[src/rtl/alu_commit_pkg.sv]
// Shared encodings for the ALU commit stage: effect codes, flag layout, store-condition helper.
// Latency: n/a (types and pure functions only).
// Backpressure: n/a.
package alu_commit_pkg;

    // Effect code carried alongside each ALU result.
    typedef enum logic [2:0] {
        EFF_IF_Z       = 3'd0,  // store if zero
        EFF_IF_NZ      = 3'd1,  // store if not zero
        EFF_IF_N       = 3'd2,  // store if negative
        EFF_IF_POS     = 3'd3,  // store if strictly positive (~N & ~Z)
        EFF_ALWAYS     = 3'd4,  // store unconditionally
        EFF_FLAGS_ONLY = 3'd5,  // update flags, never store
        EFF_NEVER      = 3'd6,  // no store, no flag update
        EFF_RESERVED   = 3'd7   // behaves as EFF_NEVER
    } effect_t;

    // Architectural flag word layout; sign copy lives in the upper field.
    typedef struct packed {
        logic [6:0] hi;     // bits 15:9
        logic       sign;   // bit 8
        logic [2:0] mid;    // bits 7:5
        logic       de;     // bit 4, divide error
        logic       o;      // bit 3, overflow
        logic       c;      // bit 2, carry
        logic       n;      // bit 1, negative
        logic       z;      // bit 0, zero
    } flags_t;

    // Effects 6 and 7 suppress everything: store, flag update and trap.
    function automatic logic effect_is_dead(input effect_t eff);
        return (eff == EFF_NEVER) || (eff == EFF_RESERVED);
    endfunction

    // Whether the op's own flags satisfy the effect's store condition.
    function automatic logic store_cond(input effect_t eff, input logic z, input logic n);
        logic hit;
        hit = 1'b0;
        case (eff)
            EFF_IF_Z:   hit = z;
            EFF_IF_NZ:  hit = ~z;
            EFF_IF_N:   hit = n;
            EFF_IF_POS: hit = ~n & ~z;
            EFF_ALWAYS: hit = 1'b1;
            default:    hit = 1'b0;
        endcase
        return hit;
    endfunction

endpackage

[src/rtl/alu_commit_wb_fifo.sv]
// Small valid/ready FIFO holding {tag,result} entries bound for register-file writeback.
// Latency: 1 cycle push-to-head; no same-cycle bypass when full.
// Backpressure: push ignored when count==DEPTH; head and data held while out_valid & ~out_ready.
//
// Ports: clock/reset (async, active-high); in_valid/in_data push side;
//        out_valid/out_ready/out_data pop side (data reads 0 when empty); count = occupancy.
module alu_commit_wb_fifo #(
    parameter int DEPTH = 2,
    parameter int WIDTH = 20
) (
    input  logic                     clock,
    input  logic                     reset,
    input  logic                     in_valid,
    input  logic [WIDTH-1:0]         in_data,
    output logic                     out_valid,
    input  logic                     out_ready,
    output logic [WIDTH-1:0]         out_data,
    output logic [$clog2(DEPTH):0]   count
);
    localparam int PW = $clog2(DEPTH);
    localparam logic [PW:0] FULL_CNT = DEPTH[PW:0];

    logic [WIDTH-1:0] mem [DEPTH];
    logic [PW-1:0]    wr_ptr;
    logic [PW-1:0]    rd_ptr;
    logic             push;
    logic             pop;

    assign push      = in_valid & (count < FULL_CNT);
    assign out_valid = (count != '0);
    assign pop       = out_valid & out_ready;
    // Zero the head when empty so downstream never sees stale entries.
    assign out_data  = out_valid ? mem[rd_ptr] : '0;

    always_ff @(posedge clock) begin
        if (push) begin
            mem[wr_ptr] <= in_data;
        end
    end

    always_ff @(posedge clock or posedge reset) begin
        if (reset) begin
            wr_ptr <= '0;
            rd_ptr <= '0;
            count  <= '0;
        end else begin
            if (push) wr_ptr <= wr_ptr + PW'(1);
            if (pop)  rd_ptr <= rd_ptr + PW'(1);
            case ({push, pop})
                2'b10:   count <= count + 1'b1;
                2'b01:   count <= count - 1'b1;
                default: count <= count;
            endcase
        end
    end

endmodule

[src/rtl/alu_commit.sv]
// ALU commit stage: store/skip decision, architectural flags register, sticky divide trap, writeback queue.
// Latency: flags and wb head update 1 cycle after accept.
// Backpressure: in_ready drops when the writeback queue is full or a trap is pending; wb_* held until wb_ready.
//
// Ports: clock/reset (async, active-high); in_valid/in_ready + alu_result/alu_flags/alu_wflags/
//        in_effect/in_tag op input; flags (to ALU); wb_valid/wb_ready/wb_data/wb_tag writeback;
//        trap/trap_ack sticky divide error; skip_count = accepted-but-not-stored ops (wrapping).
module alu_commit
    import alu_commit_pkg::*;
#(
    parameter int                   DEPTH       = 2,
    parameter int                   TAG_WIDTH   = 4,
    parameter logic [TAG_WIDTH-1:0] FLAGS_TAG   = 4'hF,
    parameter logic [15:0]          FLAGS_RESET = 16'h0000
) (
    input  logic                 clock,
    input  logic                 reset,
    input  logic                 in_valid,
    output logic                 in_ready,
    input  logic [15:0]          alu_result,
    input  logic [15:0]          alu_flags,
    input  logic                 alu_wflags,
    input  logic [2:0]           in_effect,
    input  logic [TAG_WIDTH-1:0] in_tag,
    output logic [15:0]          flags,
    output logic                 wb_valid,
    input  logic                 wb_ready,
    output logic [15:0]          wb_data,
    output logic [TAG_WIDTH-1:0] wb_tag,
    output logic                 trap,
    input  logic                 trap_ack,
    output logic [15:0]          skip_count
);
    localparam int PW = $clog2(DEPTH);
    localparam logic [PW:0] FULL_CNT = DEPTH[PW:0];

    flags_t        af;
    effect_t       eff;
    logic          accept;
    logic          dead;
    logic          stored;
    logic          to_flags;
    logic          push;
    logic          trap_set;
    logic [PW:0]   wb_count;
    logic [TAG_WIDTH+15:0] head;
    logic          unused_bits;

    assign af  = flags_t'(alu_flags);
    assign eff = effect_t'(in_effect);

    assign in_ready = (wb_count < FULL_CNT) & ~trap;
    assign accept   = in_valid & in_ready;
    assign dead     = effect_is_dead(eff);

    // A divide error kills the store even when the condition holds.
    assign stored   = accept & store_cond(eff, af.z, af.n) & ~af.de;
    assign to_flags = stored & (in_tag == FLAGS_TAG);
    assign push     = stored & ~to_flags;
    assign trap_set = accept & af.de & ~dead;

    assign unused_bits = ^{af.hi, af.sign, af.mid};

    always_ff @(posedge clock or posedge reset) begin
        if (reset) begin
            flags      <= FLAGS_RESET;
            trap       <= 1'b0;
            skip_count <= 16'h0000;
        end else begin
            // A store aimed at the flags register replaces the whole word and wins
            // over the op's own flag update.
            if (to_flags) begin
                flags <= alu_result;
            end else if (accept & ~dead & alu_wflags) begin
                flags[4:0] <= alu_flags[4:0];
            end

            if (trap_set) begin
                trap <= 1'b1;
            end else if (trap_ack) begin
                trap <= 1'b0;
            end

            if (accept & ~stored) begin
                skip_count <= skip_count + 16'h0001;
            end
        end
    end

    alu_commit_wb_fifo #(
        .DEPTH (DEPTH),
        .WIDTH (TAG_WIDTH + 16)
    ) u_wb_fifo (
        .clock     (clock),
        .reset     (reset),
        .in_valid  (push),
        .in_data   ({in_tag, alu_result}),
        .out_valid (wb_valid),
        .out_ready (wb_ready),
        .out_data  (head),
        .count     (wb_count)
    );

    assign wb_data = head[15:0];
    assign wb_tag  = head[TAG_WIDTH+15:16];

endmodule

[config.mk]
export PLATFORM = ihp-sg13g2
export DESIGN_NAME = alu_commit
export DESIGN_NICKNAME = d
export VERILOG_FILES = /design/src/rtl/alu_commit_pkg.sv /design/src/rtl/alu_commit_wb_fifo.sv /design/src/rtl/alu_commit.sv
export SDC_FILE = /design/constraint.sdc
export NUM_CORES = 1
export LEC_CHECK = 0
export BUFFER_PORTS_ARGS = -buffer_cell sg13g2_buf_2
export CAP_MARGIN = 20
export CORE_MARGIN = 20
export CORE_UTILIZATION = 53
export DETAILED_ROUTE_END_ITERATION = 10
export PLACE_DENSITY = 0.77
export SLEW_MARGIN = 20
export SYNTH_ARGS = -nofsm -noshare
export SYNTH_HDL_FRONTEND = slang
export SYNTH_SLANG_ARGS = --single-unit
[constraint.sdc]
create_clock -name clock -period 1.35 [get_ports clock]
set_input_delay 0 -clock clock [delete_from_list [all_inputs] [get_ports clock]]
set_output_delay 0 -clock clock [all_outputs]
set_load 0.03 [all_outputs]
==> reports/metrics.cfg, run 1 <==
[status]
violations = fanout limit
outcome = finished, violations left

[clocking]
cts_tree = done
clock_sinks = 77
clockRootBuffer = buf_4
clk_latency_ns = 0.33
h-tree-depth = 4
numCtsBuffers = 17
cts.clk_slew.worst_paths_ns = 0.03
clk_path_buf_depth = 2

[pwr]
netSwitchingFraction_pct = 26.2
power_frac_clock_pct = 17.6
cellPowerDensity_mw_per_mm2 = 995
power_uw = 8430
combPwrFrac_pct = 27.9
sequentialPowerShare_pct = 54.5
cellLeakagePower_uw = 0.264
cellInternalPower_uw = 6220
ir_drop_v = 0.0118
power.switching_uw = 2210

[timing]
hold_viol_final = 0
fanout_violations = 1
setup-violations-final = 0
relSlewSlack_pct = 88.7
drv_slew = 0
max_freq_mhz = 802
max_slew.worst_pin.slew_ns = 0.284
tns_ns = 0
min_period_over_period_pct = 92.3
rsz0062_at_grt = false
min_period_ns = 1.25
skew_ns = 0.00237

[global_routing]
grt_pass1_wl_um = 19300
grt_max_degree = 17
grt_pass1_vias = 2927
grt_overflow_total = 0
grt_usage_pct = 7.80
grt_antenna_before_repair = 0

[synthesis]
synth_area_leader_cell = dfrbpq_1
yosysTopAreaCellShare_pct = 58.2
synth_seq_cells = 77
syn_inst = 302
yosys_warnings = 1
synth_cell_type_count = 31
syn_area_mm2 = 0.00648
synth.area.top_cells = dfrbpq_1, mux2_1, nand2_1
syn_area_per_cell_um2 = 21.5
synth_seq_area_share_pct = 58.2

[finish]
multi_input_area_mm2 = 0.00245
seq_area_mm2 = 0.00377
final_core_util_pct = 72.5
final_cell_area_mm2 = 0.00848
mostFrequentLayoutCells = buf_2, dfrbpq_1, mux2_1, tiehi, dlygate4sd3_1
num_antenna_cells = 0
nNetsFinal = 536
area_delta_synth_final_pct = 30.7
num-fill-cells = 510
drive_above_1_share_pct = 24.2
layout_commonest_cell = buf_2
fin_cells = 492

[drt]
initialDrtViolationCount = 133
viasPerCell = 5.39
drcViolationCount = 0
routed_wl_um = 12500
wire_per_inst_um = 25.4
vias = 2650
drtPass1Iterations = 4
ant_nets = 0

[worst_setup_path]
reg2reg_slack_ns = 0.11
start_kind = register
crit_fanout = 7
required_ns = 1.35
worst_ep_arrival_time_ns = 1.25
worst_setup_path_end_kind = primary output
worstSetupPathType = reg2out

[floorplan]
dieWidth_um = 151
core_mm2 = 0.0117
io_pins = 100
nWellTaps = 0
start_util_pct = 55.5
die-area_mm2 = 0.0227
num_rows = 28
die_h_um = 151

[placed_design]
numPortBuffers = 88
dp_cells = 442
gp_congestion = 0.537
dp.final_hpwl_um = 9400
place_area_mm2 = 0.00758

[hold_path]
min_path_type = in2reg

[flow_run]
drv_cap = 0

[state kept, by name, summed over array words and instances (netlist names)]
register and count:
flags 16, skip_count 16, trap 1, u_wb_fifo.count 2
u_wb_fifo.mem 40, u_wb_fifo.rd_ptr 1, u_wb_fifo.wr_ptr 1
[metrics by stage]
step	hold WS, ns	setup WS, ns
3_5_place_dp	0.135	0.0669
2_1_floorplan	0.0738	0.0654
4_1_cts	0.0000419	0.0482
3_3_place_gp	0.133	0.175
6_report	0.0114	0.103
5_1_grt	0.00605	0.00899
[power groups by stage]
| stage | logic [uW] | clock network, uW | registers [uW] |
|---|---|---|---|
| floorplan | 1410 | 0 | 4710 |
| global placement | 2240 | 0 | 4590 |
| detailed placement | 2300 | 0 | 4630 |
| CTS | 2360 | 1510 | 4600 |
| global route | 2550 | 1600 | 4660 |
| finish | 2350 | 1480 | 4590 |
[routing by layer]
| metal | vias up | track usage, % | wire, um |
|---|---|---|---|
| Metal4 | 0 | 0 | 105 |
| Metal5 | - | 0 | 0 |
| Metal1 | 1433 | - | - |
| Metal2 | 1191 | 21.0 | 7370 |
| Metal3 | 26 | 11.3 | 5010 |
[path summary, 6_finish.rpt]
path | startpoint | to | cells after the start
worst max-delay path | u_wb_fifo.count[1]$_DFFE_PP0P_ | wb_tag[0] | 5
worst min-delay path | alu_flags[4] | flags[4]$_DFFE_PP0P_ | 4
worst max register to register | u_wb_fifo.count[1]$_DFFE_PP0P_ | skip_count[15]$_DFFE_PP0P_ | 5
worst min register to register | skip_count[15]$_DFFE_PP0P_ | skip_count[15]$_DFFE_PP0P_ | 1
max in group asynchronous | reset | flags[3]$_DFFE_PP0P_ | 5
min in group asynchronous | reset | skip_count[8]$_DFFE_PP0P_ | 3
[Yosys cell counts]
cell type,n
nand4_1,8
nor2_2,1
a22oi_1,1
or4_1,1
xnor2_1,12
or3_1,1
nor4_1,1
buf_8,5
o21ai_1,3
nand2_1,27
xor2_1,8
nor2b_2,1
and2_1,3
mux2_1,59
tiehi,1
nor4_2,1
a21o_1,1
a21oi_2,2
nor3_1,6
inv_1,11
a21oi_1,21
nand2b_1,21
nand3b_1,1
and3_1,1
buf_1,8
and4_1,1
dfrbpq_1,77
nand3_1,7
nor2_1,8
or2_1,2
buf_2,2
[repair_timing]
item	CTS	global route
endpoints found under the setup margin	0	8
setup buffers	0	2
endpoints found under the hold margin	61	0
hold buffers	28	0
gates resized for setup	0	2
[critical path, cell delays in order, from the launching register on]
cell and delay, ns:
dfrbpq_1 0.22, nor2_1 0.15, buf_2 0.17, buf_1 0.17, a21oi_1 0.08, buf_2 0.13
[logic make-up (layout without fill, tap and decap cells)]
family	after synthesis	after routing	synth area share, %
buffers and inverters	26	177	3.92
XOR/XNOR	20	20	4.48
multiplexers	59	59	16.5
AO/OA/AOI/OAI	28	28	4.17
AND/OR/NAND/NOR	91	91	12.6
flip-flops	77	77	58.2
other	1	40	0.112
[area by class of cell]
type | count | area share (%)
clock buffers | 17 | 4.62
clock inverters | 3 | 0.193
inverters | 11 | 0.706
multi-input cells | 198 | 28.9
flip-flops and latches | 77 | 44.5
tie cells | 40 | 3.43
repair buffers | 146 | 17.6
(Power assumes the default switching activity.)
==> run 2, diff against run 1 <==
--- a/config.mk
+++ b/config.mk
@@ -11,7 +11,7 @@
 export CORE_UTILIZATION = 53
 export DETAILED_ROUTE_END_ITERATION = 10
 export PLACE_DENSITY = 0.77
-export SLEW_MARGIN = 20
+export RECOVER_POWER = 100
 export SYNTH_ARGS = -nofsm -noshare
 export SYNTH_HDL_FRONTEND = slang
 export SYNTH_SLANG_ARGS = --single-unit
==> constraint.sdc (replaced) <==
create_clock -name clock -period 1.35 [get_ports clock]
set_input_delay 0 -clock clock [delete_from_list [all_inputs] [get_ports clock]]
set_output_delay 0 -clock clock [all_outputs]
set_load 0.01 [all_outputs]
==> reports/metrics.cfg, run 2 (synthesis gave the netlist of run 1 again) <==
[status]
outcome = finished, violations left
violations = fanout limit

[drt]
vias = 2685  ; +1.3%
initialDrtViolationCount = 145  ; +9.0%
drtPass1Iterations = 4  ; unchanged
drcViolationCount = 0  ; unchanged
ant_nets = 0  ; unchanged
viasPerCell = 5.46  ; +1.3%
wire_per_inst_um = 25.5  ; +0.65%
routed_wl_um = 12600  ; +0.65%

[finish]
drive_above_1_share_pct = 12.0  ; -12 points
num-fill-cells = 538  ; +5.5%
nNetsFinal = 536  ; unchanged
layout_commonest_cell = buf_1
mostFrequentLayoutCells = buf_1, dfrbpq_1, mux2_1, tiehi, buf_2
fin_cells = 492  ; unchanged
area_delta_synth_final_pct = 29.0
reg.largest.list = u_wb_fifo.mem (40), flags (16), skip_count (16)
num_antenna_cells = 0  ; unchanged
largest_register_ffs = 40  ; unchanged
regMostFlops = u_wb_fifo.mem

[pwr]
ir_drop_v = 0.00863  ; -27%
cellInternalPower_uw = 6090  ; -2.0%
power.switching_uw = 1780  ; -19%
cellPowerDensity_mw_per_mm2 = 943  ; -5.2%
combPwrFrac_pct = 22.7  ; -5.2 points
sequentialPowerShare_pct = 58.4  ; +3.9 points
netSwitchingFraction_pct = 22.7  ; -3.6 points
cellLeakagePower_uw = 0.262  ; -0.56%
power_frac_clock_pct = 18.8  ; +1.2 points

[hold_path]
min_path_type = in2reg

[timing]
max_freq_mhz = 802  ; about the same
hold_slack_ns = 0.0221  ; +0.0107 ns
relSlewSlack_pct = 90.2  ; +1.5 points
drv_slew = 0  ; unchanged
setup-violations-final = 0  ; unchanged
min_period_over_period_pct = 92.4  ; about the same
max_slew.worst_pin.slew_ns = 0.247  ; -0.0372 ns
tns_ns = 0  ; unchanged
rsz0062_at_grt = false
skew_ns = 0.00263  ; +0.000254 ns
setup_ws_ns = 0.103  ; -0.000102 ns
hold_viol_final = 0  ; unchanged
min_period_ns = 1.25  ; +0.000102 ns
fanout_violations = 1  ; unchanged

[clocking]
numCtsBuffers = 17  ; unchanged
cts_resized = 0  ; unchanged
cts_tree = done
clk_path_buf_depth = 2  ; unchanged
clk_latency_ns = 0.34  ; about the same
clockRootBuffer = buf_4
cts.clk_slew.worst_paths_ns = 0.03  ; about the same
clock_sinks = 77  ; unchanged
h-tree-depth = 4  ; unchanged

[floorplan]
die-area_mm2 = 0.0227  ; unchanged
dieWidth_um = 151  ; unchanged
io_pins = 100  ; unchanged
num_rows = 28  ; unchanged
nWellTaps = 0  ; unchanged
die_h_um = 151  ; unchanged
core_mm2 = 0.0117  ; unchanged
start_util_pct = 55.5  ; unchanged

[worst_setup_path]
crit_fanout = 7  ; unchanged
required_ns = 1.57  ; +0.22 ns
start_kind = register
worstSetupPathType = reg2reg
crit_path_max_incr_delay_ns = 0.21  ; about the same
crit_slowest_cell = dfrbpq_1
critPathTopFamily = simple AND/OR/NAND/NOR gates
crit_buf_inv = 1  ; -2
worst_setup_path_end_kind = register
critical_path.cell_chain = nor2_2, nand4_1, a21oi_2, nor2b_2, buf_1, mux2_1
worst_ep_arrival_time_ns = 1.47  ; +0.22 ns

[placed_design]
pre_cts_slack_ns = 0.110  ; +0.0428 ns
dp.final_hpwl_um = 9450  ; +0.50%
numPortBuffers = 88  ; unchanged
dp_cells = 441  ; -0.23%
gp_congestion = 0.537  ; about the same

[global_routing]
grt_usage_pct = 8.02  ; +0.22 points
grt_overflow_total = 0  ; unchanged
grt_max_degree = 17  ; unchanged
grt_pass1_vias = 2877  ; -1.7%
grt_pass1_wl_um = 19700  ; +2.3%
grt_antenna_before_repair = 0  ; unchanged

[flow_run]
drv_cap = 0  ; unchanged

==> run 2: cell types whose count changed in the layout (fill, tap and decap cells not counted) <==
cell	before	now
buf_2	96	38
nor4_1	1	2
dlygate4sd3_1	28	29
nor4_2	1	0
buf_4	2	1
buf_1	21	79
==> run 2: path summary, 6_finish.rpt <==
path,from,end,slack (ns),cells after the start
max,u_wb_fifo.count[1]$_DFFE_PP0P_,u_wb_fifo.mem[0][19]$_DFFE_PP_,0.10,6
min,in_valid,u_wb_fifo.wr_ptr$_DFFE_PP0P_,0.02,5
max reg2reg,u_wb_fifo.count[1]$_DFFE_PP0P_,u_wb_fifo.mem[0][19]$_DFFE_PP_,0.10,6
min in group asynchronous,reset,skip_count[8]$_DFFE_PP0P_,0.33,3
max in group asynchronous,reset,flags[3]$_DFFE_PP0P_,0.56,5
min reg2reg,skip_count[15]$_DFFE_PP0P_,skip_count[15]$_DFFE_PP0P_,0.28,1
==> run 2: power by group through the flow <==
stage	registers, uW	logic (uW)	clock network [uW]
global route	4680	2000	1610
finish	4610	1790	1480
detailed placement	4640	1850	0
CTS	4610	1920	1500
floorplan	4560	1150	0
global placement	4610	1800	0
==> run 2: through the flow <==
stage / total power, uW / util (%) / instance area (um^2)
6_report: 7880 / 71.6 / 8360
3_3_place_gp: 6410 / 64.8 / 7580
5_1_grt: 8280 / 71.6 / 8360
2_1_floorplan: 5710 / - / 6770
3_5_place_dp: 6490 / 64.8 / 7580
4_1_cts: 8040 / 72.4 / 8460
==> run 2: cell type report <==
cell class	count	area (um^2)	share of cell area, %
sequential	77	3770	45.1
multi-input combinational	198	2440	29.2
timing repair buffer	146	1390	16.6
clock buffer	17	392	4.69
tie	40	290	3.47
inverter	11	59.9	0.716
clock inverter	3	16.3	0.195
==> run 2: timing repair <==
action / 4_1_cts / 5_1_grt
setup endpoints to repair: 0 / 4
hold endpoints to repair: 64 / 0
setup buffers: 0 / 2
hold buffers: 29 / 0
==> run 2: per-layer routing <==
| metal | global-route usage (%) | vias to the layer above | wire [um] |
|---|---|---|---|
| Metal1 | - | 1433 | - |
| Metal2 | 22.2 | 1223 | 7310 |
| Metal3 | 11.2 | 29 | 5080 |
| Metal4 | 0 | 0 | 170 |
| Metal5 | 0 | - | 0 |
==> run 2: worst min-delay path, stage by stage <==
cell and delay (ns):
buf_2 0.07, nand4_1 0.05, a21oi_2 0.04, buf_1 0.10
xor2_1 0.06
==> run 3, diff against run 2 <==
--- a/config.mk
+++ b/config.mk
@@ -5,6 +5,7 @@
 export SDC_FILE = /design/constraint.sdc
 export NUM_CORES = 1
 export LEC_CHECK = 0
+export ABC_AREA = 1
 export BUFFER_PORTS_ARGS = -buffer_cell sg13g2_buf_2
 export CAP_MARGIN = 20
 export CORE_MARGIN = 20
==> reports/metrics.cfg, run 3 <==
[synthesis]
synth_seq_area_share_pct = 58.2  ; about the same
synth_common_cells = o21ai_1, dfrbpq_1, nand2_1
syn_inst = 394  ; +30%
yosysTopAreaCellShare_pct = 58.2  ; about the same
synth_flop_cell = dfrbpq_1
synth_seq_cells = 77  ; unchanged
yosys.area_share.simple_pct = 14.8  ; +2.2 points
synth_area_leader_cell = dfrbpq_1
syn_area_per_cell_um2 = 16.5  ; -23%
yosys_warnings = 1  ; unchanged
synth-compound-area-share_pct = 15.4  ; +11 points
syn_area_mm2 = 0.00649  ; about the same
synth_cell_type_count = 27  ; -13%
muxShareOfSynthArea_pct = 0  ; -17 points
synth_comb_area_leader = compound AO/OA/AOI/OAI gates
synth.most_common_cell = o21ai_1
synthXorXnorAreaFrac_pct = 3.58  ; -0.90 points
synth.area.top_cells = dfrbpq_1, o21ai_1, nand2_1

[drt]
drtPass1Iterations = 4  ; unchanged
routed_wl_um = 13200  ; +5.2%
ant_nets = 0  ; unchanged
wire_per_inst_um = 22.5  ; -12%
viasPerCell = 5.31  ; -2.7%
initialDrtViolationCount = 139  ; -4.1%
drcViolationCount = 0  ; unchanged
vias = 3118  ; +16%

[floorplan]
io_pins = 100  ; unchanged
num_rows = 28  ; unchanged
core_mm2 = 0.0117  ; unchanged
nWellTaps = 0  ; unchanged
dieWidth_um = 151  ; about the same
start_util_pct = 55.5  ; about the same
die-area_mm2 = 0.0227  ; about the same
die_h_um = 151  ; about the same

[pwr]
ir_drop_v = 0.0130  ; +50%
cellLeakagePower_uw = 0.257  ; -1.9%
power_uw = 7880  ; about the same
cellPowerDensity_mw_per_mm2 = 931  ; -1.2%

[worst_setup_path]
worstSetupStartpoint = u_wb_fifo.rd_ptr$_DFFE_PP0P_
required_ns = 1.35  ; -0.22 ns
worst_ep_arrival_time_ns = 1.26  ; -0.21 ns
critPathTopFamily = buffers and inverters
reg2reg_slack_ns = 0.11  ; about the same
crit_fanout = 8  ; +1
crit_slowest_cell = dfrbpq_1
worst_setup_path_end_kind = primary output
r2r_start = u_wb_fifo.count[1]$_DFFE_PP0P_
path_common_cell = buf_1
crit_buf_inv = 3  ; +2
crit_path_max_incr_delay_ns = 0.25  ; +0.04 ns
critical_path.cell_chain = buf_1, buf_1, o21ai_1, a21oi_1, buf_2
start_kind = register
worstSetupPathType = reg2out

[clocking]
clk_latency_ns = 0.33  ; about the same
cts.clk_slew.worst_paths_ns = 0.03  ; about the same
h-tree-depth = 4  ; unchanged
cts_tree = done
numCtsBuffers = 17  ; unchanged
clockRootBuffer = buf_4
clk_path_buf_depth = 2  ; unchanged
clock_sinks = 77  ; unchanged

[placed_design]
gp_congestion = 0.550  ; +2.5%
numPortBuffers = 88  ; unchanged
dp.final_hpwl_um = 9870  ; +4.4%

[finish]
nNetsFinal = 631  ; +18%
regMostFlops = u_wb_fifo.mem
area_delta_synth_final_pct = 30.4
num_antenna_cells = 0  ; unchanged
mostFrequentLayoutCells = o21ai_1, dfrbpq_1, buf_1, nand2_1, inv_1
final_core_util_pct = 72.4  ; +0.84 points
reg.largest.list = u_wb_fifo.mem (40), flags (16), skip_count (16)
largest_register_ffs = 40  ; unchanged
layout_commonest_cell = o21ai_1
drive_above_1_share_pct = 14.3  ; +2.3 points

[global_routing]
grt_overflow_total = 0  ; unchanged
grt_antenna_before_repair = 0  ; unchanged
grt_pass1_wl_um = 20700  ; +5.0%
grt_usage_pct = 8.28  ; +0.26 points
grt_pass1_vias = 3208  ; +12%
grt_max_degree = 17  ; unchanged

[timing]
setup-violations-final = 0  ; unchanged
skew_ns = 0.00256  ; -0.0000659 ns
rsz0062_at_grt = false
max_freq_mhz = 791  ; -1.4%
max_slew.worst_pin.slew_ns = 0.323  ; +0.0761 ns
min_period_over_period_pct = 93.6  ; +1.3 points
relSlewSlack_pct = 87.1  ; -3.0 points
tns_ns = 0  ; unchanged
drv_slew = 0  ; unchanged
hold_viol_final = 0  ; unchanged
fanout_violations = 1  ; unchanged
min_period_ns = 1.26  ; +0.0173 ns

[flow_run]
drv_cap = 0  ; unchanged

[hold_path]
min_path_type = in2reg
min-delay-start = alu_wflags

[status]
outcome = finished, violations left
violations = fanout limit

[run 3: cell types whose count changed in the layout (fill, tap and decap cells not counted), sizes merged, moves of 3 or more]
cell | before | now
nor2 | 9 | 16
nand2 | 27 | 74
mux2 | 59 | 0
buf | 134 | 140
o21ai | 3 | 81
nand2b | 21 | 4
inv | 14 | 61
nor3 | 6 | 3
a21oi | 23 | 27
nand4 | 8 | 2
xor2 | 8 | 4
[run 3: what timing repair did]
item                       CTS  global route
setup endpoints to repair    0            13
resized for setup            0             2
hold endpoints to repair    66             0
hold buffers                30             0
setup buffers                0             5
[run 3: cells by family (layout without fill, tap and decap cells)]
family,count (synthesis),count (layout)
other,1,40
xor gates and xnor gates,16,16
AOI/OAI and AO/OA,109,109
DFF,77,77
buffers and inverters,77,231
and+or+nand+nor,114,114
[run 3: path summary, 6_finish.rpt]
kind                                                   to  cells past startpoint
setup / recovery                              wb_data[12]                      5
hold / removal                       flags[4]$_DFFE_PP0P_                      5
setup reg to reg            u_wb_fifo.mem[1][2]$_DFFE_PP_                     10
hold reg to reg            u_wb_fifo.mem[1][19]$_DFFE_PP_                      2
max in group asynchronous            flags[2]$_DFFE_PP0P_                      5
min in group asynchronous      skip_count[11]$_DFFE_PP0P_                      3
[run 3: layout make-up]
type,instances,area [um^2]
timing repair buffer,153,1490
clock buffer,17,392
sequential,77,3770
inverter,58,316
multi-input combinational,239,2180
clock inverter,3,16.3
tie,40,290
fill,557,3230
[run 3: layer usage]
metal / part of all wire, % / up-vias / track usage, % / routed length (um)
Metal1: - / 1668 / - / -
Metal2: 56 / 1381 / 21.9 / 7390
Metal3: 41 / 67 / 12.1 / 5420
Metal4: 3.1 / 2 / 0.268 / 407
Metal5: 0.015 / - / 0 / 2
[run 3: worst reg2reg max path: stages (launching register included)]
cell and delay [ns]:
dfrbpq_1 0.20, nor2_2 0.09, nand2_2 0.09, nor2_2 0.07, nand2_2 0.07, nor2_2 0.12, nand2_2 0.12, buf_4 0.12
buf_2 0.12, nand2_1 0.07, o21ai_1 0.05
[run 3: report_power, final]
part           internal [uW]  switching, uW
Sequential              4220            319
Combinational            765           1100
Clock                    899            574
[run 3: metrics by stage]
| stage | setup WS, ns | std cells | hold slack, ns | instance area (um^2) |
|---|---|---|---|---|
| 6_report | 0.0860 | 587 | 0.0529 | 8460 |
| 5_1_grt | 0.000361 | 587 | 0.0678 | 8460 |
| 4_1_cts | 0.0230 | 582 | 0.0445 | 8520 |
| 3_5_place_dp | 0.131 | 532 | 0.194 | 7630 |
| 3_3_place_gp | 0.165 | 532 | 0.199 | 7630 |
| 2_1_floorplan | 0.292 | 433 | 0.125 | 6770 |
